$ cat src/rtl/collision_detector.sv
// Maze collision detector: looks up pacman's new tile in the maze ROM, reports one
// collision event per accepted move and tracks which pills have been eaten.
module collision_detector #(
    parameter int unsigned TOTAL_PILLS = 244,
    parameter logic [3:0]  GHOST_CODE  = 4'b1000
) (
    input  logic       clk,
    input  logic       reset,
    input  logic       pos_valid,
    input  logic [4:0] pac_x,
    input  logic [4:0] pac_y,
    input  logic [4:0] ghost_x,
    input  logic [4:0] ghost_y,
    output logic       busy,
    output logic       rom_rd,
    output logic [9:0] rom_addr,
    input  logic [1:0] rom_data,
    output logic [3:0] collision_type,
    output logic [9:0] pills_left,
    output logic       all_eaten
);

    localparam logic [9:0] PILLS_INIT = 10'(TOTAL_PILLS);

    localparam logic [1:0] CELL_WALL  = 2'b01;
    localparam logic [1:0] CELL_PILL  = 2'b10;
    localparam logic [1:0] CELL_POWER = 2'b11;

    localparam logic [3:0] CODE_NONE  = 4'b0000;
    localparam logic [3:0] CODE_WALL  = 4'b0001;
    localparam logic [3:0] CODE_PILL  = 4'b0010;
    localparam logic [3:0] CODE_POWER = 4'b0100;

    typedef enum logic [1:0] {
        IDLE,
        READ,
        EVAL,
        REPORT
    } state_t;

    state_t state, state_nx;

    logic [4:0]    lat_px, lat_py, lat_gx, lat_gy;
    logic [1023:0] eaten;
    logic [9:0]    tile;
    logic [3:0]    code;
    logic          eat;

    assign tile = {lat_py, lat_px};

    always_comb begin
        state_nx = state;
        case (state)
            IDLE:    if (pos_valid) state_nx = READ;
            READ:    state_nx = EVAL;
            EVAL:    state_nx = REPORT;
            REPORT:  state_nx = IDLE;
            default: state_nx = IDLE;
        endcase
    end

    // Ghost outranks everything, so a ghost on a pill leaves the pill uneaten.
    always_comb begin
        code = CODE_NONE;
        eat  = 1'b0;
        if ((lat_px == lat_gx) && (lat_py == lat_gy)) begin
            code = GHOST_CODE;
        end else if (rom_data == CELL_WALL) begin
            code = CODE_WALL;
        end else if (!eaten[tile]) begin
            if (rom_data == CELL_PILL) begin
                code = CODE_PILL;
                eat  = 1'b1;
            end else if (rom_data == CELL_POWER) begin
                code = CODE_POWER;
                eat  = 1'b1;
            end
        end
    end

    always_ff @(posedge clk or negedge reset) begin
        if (!reset) begin
            state <= IDLE;
        end else begin
            state <= state_nx;
        end
    end

    always_ff @(posedge clk or negedge reset) begin
        if (!reset) begin
            busy           <= 1'b0;
            rom_rd         <= 1'b0;
            rom_addr       <= '0;
            collision_type <= '0;
            pills_left     <= PILLS_INIT;
            all_eaten      <= 1'b0;
            eaten          <= '0;
            lat_px         <= '0;
            lat_py         <= '0;
            lat_gx         <= '0;
            lat_gy         <= '0;
        end else begin
            busy           <= (state_nx != IDLE);
            rom_rd         <= (state == IDLE) && pos_valid;
            collision_type <= (state == EVAL) ? code : CODE_NONE;
            all_eaten      <= all_eaten || (pills_left == '0);
            if ((state == IDLE) && pos_valid) begin
                lat_px   <= pac_x;
                lat_py   <= pac_y;
                lat_gx   <= ghost_x;
                lat_gy   <= ghost_y;
                rom_addr <= {pac_y, pac_x};
            end
            if ((state == EVAL) && eat) begin
                eaten[tile] <= 1'b1;
                if (pills_left != '0) pills_left <= pills_left - 10'd1;
            end
        end
    end

endmodule

$ cat config.mk
export PLATFORM = asap7
export DESIGN_NAME = collision_detector
export DESIGN_NICKNAME = d
export VERILOG_FILES = /design/src/rtl/collision_detector.sv
export SDC_FILE = /design/constraint.sdc
export NUM_CORES = 1
export LEC_CHECK = 0
export BUFFER_PORTS_ARGS = -buffer_cell BUFx2_ASAP7_75t_R
export CORE_MARGIN = 1
export CORE_UTILIZATION = 45
export CORNER = TC
export DETAILED_ROUTE_END_ITERATION = 10
export GPL_TIMING_DRIVEN = 1
export HOLD_SLACK_MARGIN = 5.0
export PLACE_DENSITY_LB_ADDON = 0.3
export RECOVER_POWER = 100
export SLEW_MARGIN = 5
export SYNTH_ARGS = -nofsm -noshare
export SYNTH_HDL_FRONTEND = slang
export SYNTH_SLANG_ARGS = --single-unit
$ cat constraint.sdc
# times in ps, capacitances in fF
create_clock -name clk -period 940 [get_ports clk]
set_input_delay 94 -clock clk [delete_from_list [all_inputs] [get_ports clk]]
set_output_delay 94 -clock clk [all_outputs]
set_load 5 [all_outputs]
==> results of run 1 <==
-- cells in the mapped netlist (17+ instances only) --
| cell | number | area (um^2) |
|---|---|---|
| OR3x1 | 37 | 3.24 |
| AO21x1 | 21 | 1.84 |
| AO32x1 | 84 | 9.80 |
| OR4x1 | 65 | 6.63 |
| OA211x2 | 346 | 40.4 |
| NAND2x1 | 546 | 47.8 |
| BUFx6f | 72 | 10.5 |
| BUFx3 | 102 | 8.92 |
| BUFx2 | 246 | 17.9 |
| NOR2x1 | 29 | 2.54 |
| INVx1 | 373 | 16.3 |
| OA21x2 | 109 | 11.1 |
| OR5x1 | 32 | 3.73 |
| AND3x1 | 21 | 1.84 |
| OR2x2 | 100 | 8.75 |
| OAI21x1 | 1109 | 129 |
| DFFASRHQNx1 | 1063 | 403 |
| XNOR2x2 | 17 | 2.73 |
-- worst max path at each step --
stage / from / endpoint / slack, ps / cells after the start
5_1_grt: rom_addr[1]$_DFFE_PN0P_ / eaten[293]$_DFFE_PN0P_ / 29 / 13
2_1_floorplan: rom_addr[2]$_DFFE_PN0P_ / eaten[987]$_DFFE_PN0P_ / 384 / 16
3_3_place_gp: rom_addr[1]$_DFFE_PN0P_ / eaten[105]$_DFFE_PN0P_ / 134 / 13
3_5_place_dp: rom_addr[1]$_DFFE_PN0P_ / eaten[585]$_DFFE_PN0P_ / 130 / 13
6_report: rom_addr[1]$_DFFE_PN0P_ / eaten[821]$_DFFE_PN0P_ / 27 / 12
4_1_cts: rom_addr[1]$_DFFE_PN0P_ / eaten[489]$_DFFE_PN0P_ / 124 / 13
-- through the flow --
stage	setup WS [ps]	cell area, um^2	hold slack, ps	std cells
floorplan	384	781	52.2	5497
global placement	134	771	53.7	5624
detailed placement	130	771	54.1	5624
CTS	124	798	5.35	5767
global route	29.3	797	5.83	5770
finish	27.0	797	16.7	5770
-- worst min-delay path, stage by stage --
cell	delay (ps)
BUFx2	15
BUFx2	17
AO21x1	19
-- final cells by class --
cell class,count,area share
Sequential cell,1063,0.506
Multi-Input combinational cell,2555,0.345
Tie cell,1063,0.0583
Clock buffer,89,0.0286
Timing Repair Buffer,234,0.0262
Inverter,378,0.0209
Tap cell,373,0.0136
Clock inverter,15,0.00198
-- where the power goes --
group          internal, mW  switching, mW
Sequential             1.18         0.0377
Clock                 0.513          0.477
Combinational         0.559          0.897
-- state kept, by name, summed over array words and instances (netlist names) --
name            flops
eaten            1024
busy                1
all_eaten           1
state               2
pills_left         10
collision_type      4
lat_gx              5
rom_addr           10
lat_gy              5
rom_rd              1
-- metal layers --
metal | GRT usage | vias up
M1 | - | 15800
M2 | 0.300 | 29000
M3 | 0.248 | 3957
M4 | 0.0311 | 222
M5 | 0.0141 | 8
M6 | 0.000171 | 0
M7 | 0 | -
-- cells in the final DEF (no fill, tap or decap), types with 2 or more instances in the layout --
cell type and count:
INVx3 9, OAI21x1 1109, INVx5 2, OA211x2 346, INVx4 2, OR5x1 32
OR4x1 65, AND2x2 8, AND5x1 2, XNOR2x2 17, INVx1 376, OR2x2 100
BUFx2 158, BUFx3 49, NOR2x1 29, OR3x1 37, AND4x1 12, AO22x1 3
BUFx16f 52, AO32x1 84, AO21x1 21, NAND2x1 546, OA21x2 109, DFFASRHQNx1 1063
BUFx10 20, BUFx6f 29, AND3x1 21, OA31x2 4, BUFx8 14, INVx8 3
TIEHIx1 1063, OA33x2 6
-- kinds of logic after synthesis --
kind of cell,after synthesis,synth area share
buf+inv,816,0.0779
compound gates,1682,0.265
xor+xnor,19,0.00417
simple gates,854,0.105
other cells,1,0.0000595
flops,1063,0.548
==> impl_metrics.py, run 1 <==
metrics = {
    "timing": {
        "finalSetupViolCount": 0,
        "tightest_slew_ps": 572,
        "rsz0062_at_grt": "no",
        "fin_setup_tns_ps": 0,
        "max_slew_margin": -0.788,
        "final_hold_viol_count": 0,
        "finalCritPeriodShare": 0.971,
        "fmax_mhz": 1100,
        "min_period_ps": 913,
        "drv_slew": 657,
        "skew_ps": 15.6,
    },
    "min_path": {
        "worstHoldEndpoint": "rom_addr[9]$_DFFE_PN0P_",
        "min_from": "pac_y[4]",
        "holdCritPathClass": "in2reg",
        "whs_path_depth": 3,
    },
    "place": {
        "hpwl_mm": 11.3,
        "io_buffers": 51,
        "gp_congestion": 0.579,
    },
    "worst_setup_path": {
        "critical_path_required_ps": 1023,
        "r2r_end": "eaten[821]$_DFFE_PN0P_",
        "critPathKind": "reg2reg",
        "max_stage_delay_ps": 116,
        "reg2reg_slack_ps": 27,
        "cp-end-kind": "register",
        "r2r-start": "rom_addr[1]$_DFFE_PN0P_",
        "slowest_stage": "DFFASRHQNx1",
        "cp-start-kind": "register",
        "r2r_cells": 12,
        "crit_chain": "BUFx24, OA211x2, OA21x2, OR4x1, OA211x2, OR5x1, AO21x1, OR5x1, BUFx2, OR3x1, BUFx6f, OAI21x1",
        "cp_max_fo": 178,
        "crit_family": "simple AND/OR/NAND/NOR gates",
        "cp_num_buf_inv": 3,
        "arrival_ps": 996,
    },
    "final_layout": {
        "num-fill-cells": 7856,
        "syn_to_final_growth_pct": 8.44,
        "diodes": 0,
        "final_core_util": 0.491,
        "fin_nets": 5377,
        "drive_gt1_frac": 0.173,
        "regArea_um2": 403,
        "multi_input_area_um2": 275,
    },
    "synth": {
        "async_flop_share": 1.00,
        "synth-seq-area-share": 0.548,
        "avgSynthCellArea_um2": 0.166,
        "yosys_warnings": 1,
        "yosysUniqueCellTypes": 33,
        "synth-seq-cells": 1063,
        "synth_ff_type": "DFFASRHQNx1",
        "synthCells": 4435,
        "netlist_area_um2": 735,
    },
    "floorplanning": {
        "floorplan.rows": 149,
        "start_util": 0.453,
        "fp.coreArea_um2": 1620,
        "dieArea_um2": 1800,
        "fp.dieH_um": 42.4,
        "die-width_um": 42.4,
        "io_pins": 52,
    },
    "detailed_routing": {
        "wirelength_mm": 18.4,
        "m4_length_mm": 2.56,
        "wl_per_cell_um": 3.20,
        "vias": 49000,
        "drt_iter0_drc": 1329,
        "top_layer": "M6",
        "ant_nets": 0,
        "route.m3.wl_mm": 9.20,
        "drt-m2-wl_mm": 6.36,
        "drc_errors": 0,
        "firstDrtPassIters": 4,
        "vias_per_cell": 8.50,
    },
    "clock_network": {
        "htree_levels": 2,
        "cts_setup_buffers": 0,
        "cts.sinks": 1063,
        "root_buffer": "BUFx8",
        "cts_buffers": 57,
        "clk_pin_slew_ps": 18,
        "cts_tree": "done",
        "cts_resized": 0,
        "clockBufferDepth": 3,
        "hold_buffers": 39,
        "clk_latency_ps": 115,
    },
    "global_routing": {
        "grt_max_degree": 179,
        "track_usage": 0.121,
        "grt_pass1_wl_mm": 26.7,
        "grt_pass1_vias": 40800,
        "gr-total-overflow": 0,
    },
    "power": {
        "totalPowerFinal_mw": 3.67,
        "p_leak_nw": 575,
        "power_density_nw_per_um2": 4600,
        "vdd_drop_max_v": 0.00316,
    },
    "status": {
        "status": "complete, but fails checks",
        "violations": "capacitance limit, slew limit",
    },
    "run": {
        "drv_cap": 1,
    },
}
No activity file was read; power rests on OpenSTA's default activity.
==> run 2, diff against run 1 <==
--- a/config.mk
+++ b/config.mk
@@ -7,7 +7,7 @@
 export LEC_CHECK = 0
 export BUFFER_PORTS_ARGS = -buffer_cell BUFx2_ASAP7_75t_R
 export CORE_MARGIN = 1
-export CORE_UTILIZATION = 45
+export CORE_UTILIZATION = 43
 export CORNER = TC
 export DETAILED_ROUTE_END_ITERATION = 10
 export GPL_TIMING_DRIVEN = 1
==> run 2 against run 1 <==
  * The flow still finishes with violations (capacitance limit, slew limit)
  * Utilization fell by 2.3 points
  * Critical path depth up 1
  * Power fell by 0.46%
  * Sequential cell count stayed put
  * Design area shrank 0.42%
  * Via count fell by 1.4%
  * Wire length fell by 1.2%
  * First-iteration DRC count up 4.2%
  * Die area increased by 4.4%
  * Critical path type unchanged
  * Register-to-register slack improved by 17 ps
  * Setup slack improved by 17 ps
  * Worst hold slack better by 0.34 ps
==> impl_metrics.py, run 2 (synthesis results as in run 1) <==
metrics = {
    "timing": {
        "tightest_slew_ps": 630,
        "worst_slack_ps": 43.8,
        "rsz0062_at_grt": "no",
        "skew_ps": 16.1,
        "finalCritPeriodShare": 0.953,
        "fin_setup_tns_ps": 0,
        "finalSetupViolCount": 0,
        "min_period_ps": 896,
        "final_hold_viol_count": 0,
        "fmax_mhz": 1120,
        "max_slew_margin": -0.970,
        "drv_slew": 889,
    },
    "clock_network": {
        "htree_levels": 2,
        "cts_buffers": 56,
        "cts_setup_buffers": 0,
        "clockBufferDepth": 3,
        "cts.sinks": 1063,
        "clk_pin_slew_ps": 18,
        "clk_latency_ps": 115,
        "root_buffer": "BUFx8",
        "cts_resized": 0,
        "cts_tree": "done",
    },
    "floorplanning": {
        "start_util": 0.433,
        "die-width_um": 43.3,
        "dieArea_um2": 1880,
        "fp.coreArea_um2": 1700,
        "io_pins": 52,
        "floorplan.rows": 152,
        "fp.dieH_um": 43.3,
    },
    "worst_setup_path": {
        "critical_path_required_ps": 1025,
        "critPathKind": "reg2reg",
        "cp_max_fo": 73,
        "cp-end-kind": "register",
        "cp-start-kind": "register",
        "arrival_ps": 981,
    },
    "final_layout": {
        "largest-register": "eaten",
        "fin_nets": 5352,
        "syn_to_final_growth_pct": 7.99,
        "drive_gt1_frac": 0.169,
        "layout_commonest_cell": "OAI21x1",
        "diodes": 0,
        "reg_top3": "eaten (1024), pills_left (10), rom_addr (10)",
        "largest_reg_flops": 1024,
        "final_cell_mix": "OAI21x1, DFFASRHQNx1, TIEHIx1",
    },
    "power": {
        "vdd_drop_max_v": 0.00306,
        "p_leak_nw": 568,
        "power_density_nw_per_um2": 4600,
    },
    "min_path": {
        "holdCritPathClass": "in2reg",
    },
    "detailed_routing": {
        "vias_per_cell": 8.40,
        "vias": 48300,
        "wl_per_cell_um": 3.17,
        "ant_nets": 0,
        "drc_errors": 0,
        "wirelength_mm": 18.2,
        "firstDrtPassIters": 6,
        "drt_iter0_drc": 1385,
    },
    "global_routing": {
        "grt_pass1_wl_mm": 26.3,
        "track_usage": 0.113,
        "grt_max_degree": 166,
        "grt_pass1_vias": 39600,
        "gr-total-overflow": 0,
    },
    "place": {
        "hpwl_mm": 11.4,
        "place_worst_setup_slack_ps": 125,
        "gp_congestion": 0.580,
        "io_buffers": 51,
    },
    "run": {
        "drv_cap": 3,
    },
    "status": {
        "violations": "capacitance limit, slew limit",
        "status": "complete, but fails checks",
    },
}
## run 2: power by group
group | internal [mW] | switching (mW) | total [mW] | leakage [nW]
Clock | 0.510 | 0.474 | 0.984 | 36.4
Combinational | 0.548 | 0.897 | 1.45 | 312
Sequential | 1.18 | 0.0361 | 1.22 | 219
## run 2: timing repair
| item | CTS | global route |
|---|---|---|
| hold buffers | 26 | 2 |
| setup endpoints to repair | 0 | 0 |
| hold endpoints to repair | 100 | 2 |
## run 2: area by class of cell
class / count / area, um^2
clock buffer: 93 / 22.8
clock inverter: 11 / 1.33
fill: 8083 / 902
inverter: 378 / 16.7
multi-input combinational: 2555 / 275
sequential: 1063 / 403
tap: 381 / 11.1
tie: 1063 / 46.5
timing repair buffer: 210 / 17.5
## run 2: critical path, stage by stage, from the launching register on
cell         delay [ps]
DFFASRHQNx1          84
BUFx6f               37
BUFx10               33
BUFx2               103
NAND2x1              17
OA211x2              40
OR4x1                43
OR4x1                38
AO22x1               29
OA21x2               28
OR5x1               106
OR3x1               101
BUFx2                84
OAI21x1              30
## run 2: routing by layer
metal | track usage | wire length, um
M5 | 0.0116 | 235
M7 | 0 | 0
M3 | 0.229 | 9080
M6 | 0 | 19
M2 | 0.282 | 6480
M4 | 0.0316 | 2400
## run 2: per-stage QoR
step                hold WS, ps  total power [mW]   util  instance area (um^2)  std cells
floorplan                  52.2              2.46      -                   781       5497
global placement           53.5              2.67  0.454                   769       5621
detailed placement         54.0              2.67  0.454                   769       5621
CTS                        5.13              3.63  0.469                   796       5751
global route               6.90              3.73  0.468                   794       5754
finish                     17.1              3.65  0.468                   794       5754
## run 2: path summary, 6_finish.rpt
check                                              from                endpoint  slack (ps)  cells past startpoint
min in group asynchronous                         reset  eaten[642]$_DFFE_PN0P_          93                      3
max in group asynchronous                         reset  eaten[345]$_DFFE_PN0P_         162                      5
worst max-delay path            rom_addr[1]$_DFFE_PN0P_  eaten[505]$_DFFE_PN0P_          44                     13
worst max register to register  rom_addr[1]$_DFFE_PN0P_  eaten[505]$_DFFE_PN0P_          44                     13
worst min register to register   eaten[754]$_DFFE_PN0P_  eaten[754]$_DFFE_PN0P_          53                      1
worst min-delay path                         ghost_x[4]   lat_gx[4]$_DFFE_PN0P_          17                      3
==> run 3, diff against run 2 <==
--- a/config.mk
+++ b/config.mk
@@ -6,6 +6,7 @@
 export NUM_CORES = 1
 export LEC_CHECK = 0
 export BUFFER_PORTS_ARGS = -buffer_cell BUFx2_ASAP7_75t_R
+export CAP_MARGIN = 20
 export CORE_MARGIN = 1
 export CORE_UTILIZATION = 43
 export CORNER = TC
@@ -13,7 +14,7 @@
 export GPL_TIMING_DRIVEN = 1
 export HOLD_SLACK_MARGIN = 5.0
 export PLACE_DENSITY_LB_ADDON = 0.3
-export RECOVER_POWER = 100
+export RECOVER_POWER = 25
 export SLEW_MARGIN = 5
 export SYNTH_ARGS = -nofsm -noshare
 export SYNTH_HDL_FRONTEND = slang
==> run 3 against run 2 <==
  * The run still ends with capacitance limit, slew limit unresolved
  * Global-route usage did not move
  * Setup slack improved by 24 ps
  * Die area did not move
  * Sequential share of layout area fell by 0.099 points
  * Design area rose by 0.19%
  * Clock power barely moved
  * Worst hold slack barely moved
  * Critical endpoint is now eaten[767]$_DFFE_PN0P_
  * Largest power group unchanged
==> impl_metrics.py, run 3 (synthesis results as in run 1) <==
metrics = {
    "status": {
        "status": "complete, but fails checks",
        "violations": "capacitance limit, slew limit",
    },
    "power": {
        "power.share.switching": 0.386,
        "comb_power_share": 0.397,
        "power_density_nw_per_um2": 4590,
        "p_int_mw": 2.24,
        "switching_power_mw": 1.41,
        "power.clock.fraction": 0.270,
        "p_leak_nw": 574,
        "vdd_drop_max_v": 0.00308,
        "power_frac_seq": 0.333,
    },
    "clock_network": {
        "clk_pin_slew_ps": 18,
        "cts_tree": "done",
        "cts.sinks": 1063,
        "htree_levels": 2,
        "clockBufferDepth": 3,
        "cts_buffers": 56,
        "clk_latency_ps": 116,
        "cts_setup_buffers": 0,
        "root_buffer": "BUFx8",
    },
    "final_layout": {
        "diodes": 0,
        "largest-register": "eaten",
        "largest_reg_flops": 1024,
        "final_cell_mix": "OAI21x1, DFFASRHQNx1, TIEHIx1",
        "syn_to_final_growth_pct": 8.20,
        "drive_gt1_frac": 0.170,
        "final_core_util": 0.469,
        "layout_commonest_cell": "OAI21x1",
        "fin_nets": 5352,
        "reg_top3": "eaten (1024), pills_left (10), rom_addr (10)",
        "num-fill-cells": 8040,
    },
    "worst_setup_path": {
        "arrival_ps": 954,
        "reg2reg_slack_ps": 68,
        "r2r_end": "eaten[767]$_DFFE_PN0P_",
        "worst-path-stages": 14,
        "cp-start-kind": "register",
        "r2r_cells": 14,
        "crit_chain": "BUFx6f, BUFx10, OR2x2, OAI21x1, AO32x1, OR5x1, OA33x2, AND5x1, OR3x1, OR5x1, BUFx3, OR4x1, BUFx3, OAI21x1",
        "slowest_stage": "OR5x1",
        "cp_max_fo": 109,
        "crit_family": "simple AND/OR/NAND/NOR gates",
        "r2r-start": "rom_addr[1]$_DFFE_PN0P_",
        "critical_path_required_ps": 1022,
        "critPathKind": "reg2reg",
        "cp_num_buf_inv": 4,
        "cp-end-kind": "register",
        "crit_start": "rom_addr[1]$_DFFE_PN0P_",
        "worstSetupEndpoint": "eaten[767]$_DFFE_PN0P_",
        "max_stage_delay_ps": 100,
    },
    "timing": {
        "tightest_slew_ps": 573,
        "finalCritPeriodShare": 0.928,
        "finalSetupViolCount": 0,
        "fmax_mhz": 1150,
        "min_period_ps": 872,
        "final_hold_viol_count": 0,
        "rsz0062_at_grt": "no",
        "fin_setup_tns_ps": 0,
        "skew_ps": 16.6,
        "max_slew_margin": -0.791,
        "drv_slew": 486,
    },
    "global_routing": {
        "track_usage": 0.113,
        "grt_max_degree": 166,
        "gr-total-overflow": 0,
        "grt_pass1_vias": 39600,
        "grt_pass1_wl_mm": 26.3,
    },
    "min_path": {
        "holdCritPathClass": "in2reg",
    },
    "floorplanning": {
        "floorplan.rows": 152,
        "fp.coreArea_um2": 1700,
        "io_pins": 52,
        "fp.dieH_um": 43.3,
        "start_util": 0.433,
        "die-width_um": 43.3,
        "dieArea_um2": 1880,
    },
    "detailed_routing": {
        "vias": 48600,
        "wl_per_cell_um": 3.17,
        "drc_errors": 0,
        "wirelength_mm": 18.2,
        "vias_per_cell": 8.44,
        "drt_iter0_drc": 1312,
        "firstDrtPassIters": 4,
        "ant_nets": 0,
    },
    "place": {
        "gp_congestion": 0.580,
        "hpwl_mm": 11.4,
        "io_buffers": 51,
    },
    "run": {
        "drv_cap": 2,
    },
}
run 3: cell types whose count changed in the layout (fill, tap and decap cells not counted):
cell	change
INVx1	-3
INVx2	+3
BUFx2	-59
BUFx10	+1
BUFx6f	+9
BUFx3	+49
run 3: metal layers:
metal / GRT usage / up-vias / wire, um
M5: 0.0116 / 4 / 245
M1: - / 15800 / -
M2: 0.282 / 28900 / 6500
M4: 0.0316 / 197 / 2410
M3: 0.229 / 3674 / 9080
M6: 0 / 0 / 4
M7: 0 / - / 0
run 3: worst min-delay path by stage:
stage / from / end / slack, ps / cells after the start
3_5_place_dp: eaten[754]$_DFFE_PN0P_ / eaten[754]$_DFFE_PN0P_ / 54 / 1
6_report: pac_y[4] / rom_addr[9]$_DFFE_PN0P_ / 17 / 3
2_1_floorplan: eaten[831]$_DFFE_PN0P_ / eaten[831]$_DFFE_PN0P_ / 52 / 1
3_3_place_gp: eaten[175]$_DFFE_PN0P_ / eaten[175]$_DFFE_PN0P_ / 54 / 1
4_1_cts: pac_x[3] / rom_addr[3]$_DFFE_PN0P_ / 5 / 2
5_1_grt: ghost_x[4] / lat_gx[4]$_DFFE_PN0P_ / 7 / 3
run 3: cell type report:
type / instances / area [um^2] / share of cell area
multi-input combinational: 2555 / 275 / 0.345
clock inverter: 11 / 1.33 / 0.00167
sequential: 1063 / 403 / 0.507
timing repair buffer: 210 / 19.0 / 0.0239
tie: 1063 / 46.5 / 0.0585
tap: 381 / 11.1 / 0.0140
inverter: 378 / 16.7 / 0.0210
clock buffer: 93 / 22.8 / 0.0287
run 3: what timing repair did:
item	4_1_cts	5_1_grt
gates resized for setup	0	0
setup endpoints to repair	0	0
hold endpoints to repair	100	2
hold buffers	26	2
run 3: stage by stage:
stage / instance area (um^2) / power [mW] / setup slack, ps / instances / hold WS [ps]
after floorplan: 781 / 2.46 / 384 / 5497 / 52.2
after global placement: 769 / 2.67 / 123 / 5621 / 53.5
after detailed placement: 769 / 2.67 / 125 / 5621 / 54.0
after CTS: 796 / 3.63 / 114 / 5751 / 5.13
after global routing: 795 / 3.73 / 84.2 / 5754 / 6.89
final: 795 / 3.65 / 67.7 / 5754 / 17.1
run 3: power by group through the flow:
| stage | registers [mW] | clock network (mW) | logic (mW) |
|---|---|---|---|
| after floorplan | 1.22 | 0 | 1.24 |
| after global placement | 1.24 | 0 | 1.42 |
| after detailed placement | 1.24 | 0 | 1.42 |
| after CTS | 1.21 | 0.988 | 1.43 |
| after global routing | 1.22 | 1.02 | 1.49 |
| final | 1.22 | 0.984 | 1.45 |
run 3: worst register-to-register path: cells and delay by family (launching register included):
family                 cells  stage delay (ps)
AOI/OAI and AO/OA          4              137
buffers and inverters      4              200
DFF                        1               84
and+or+nand+nor            6              423
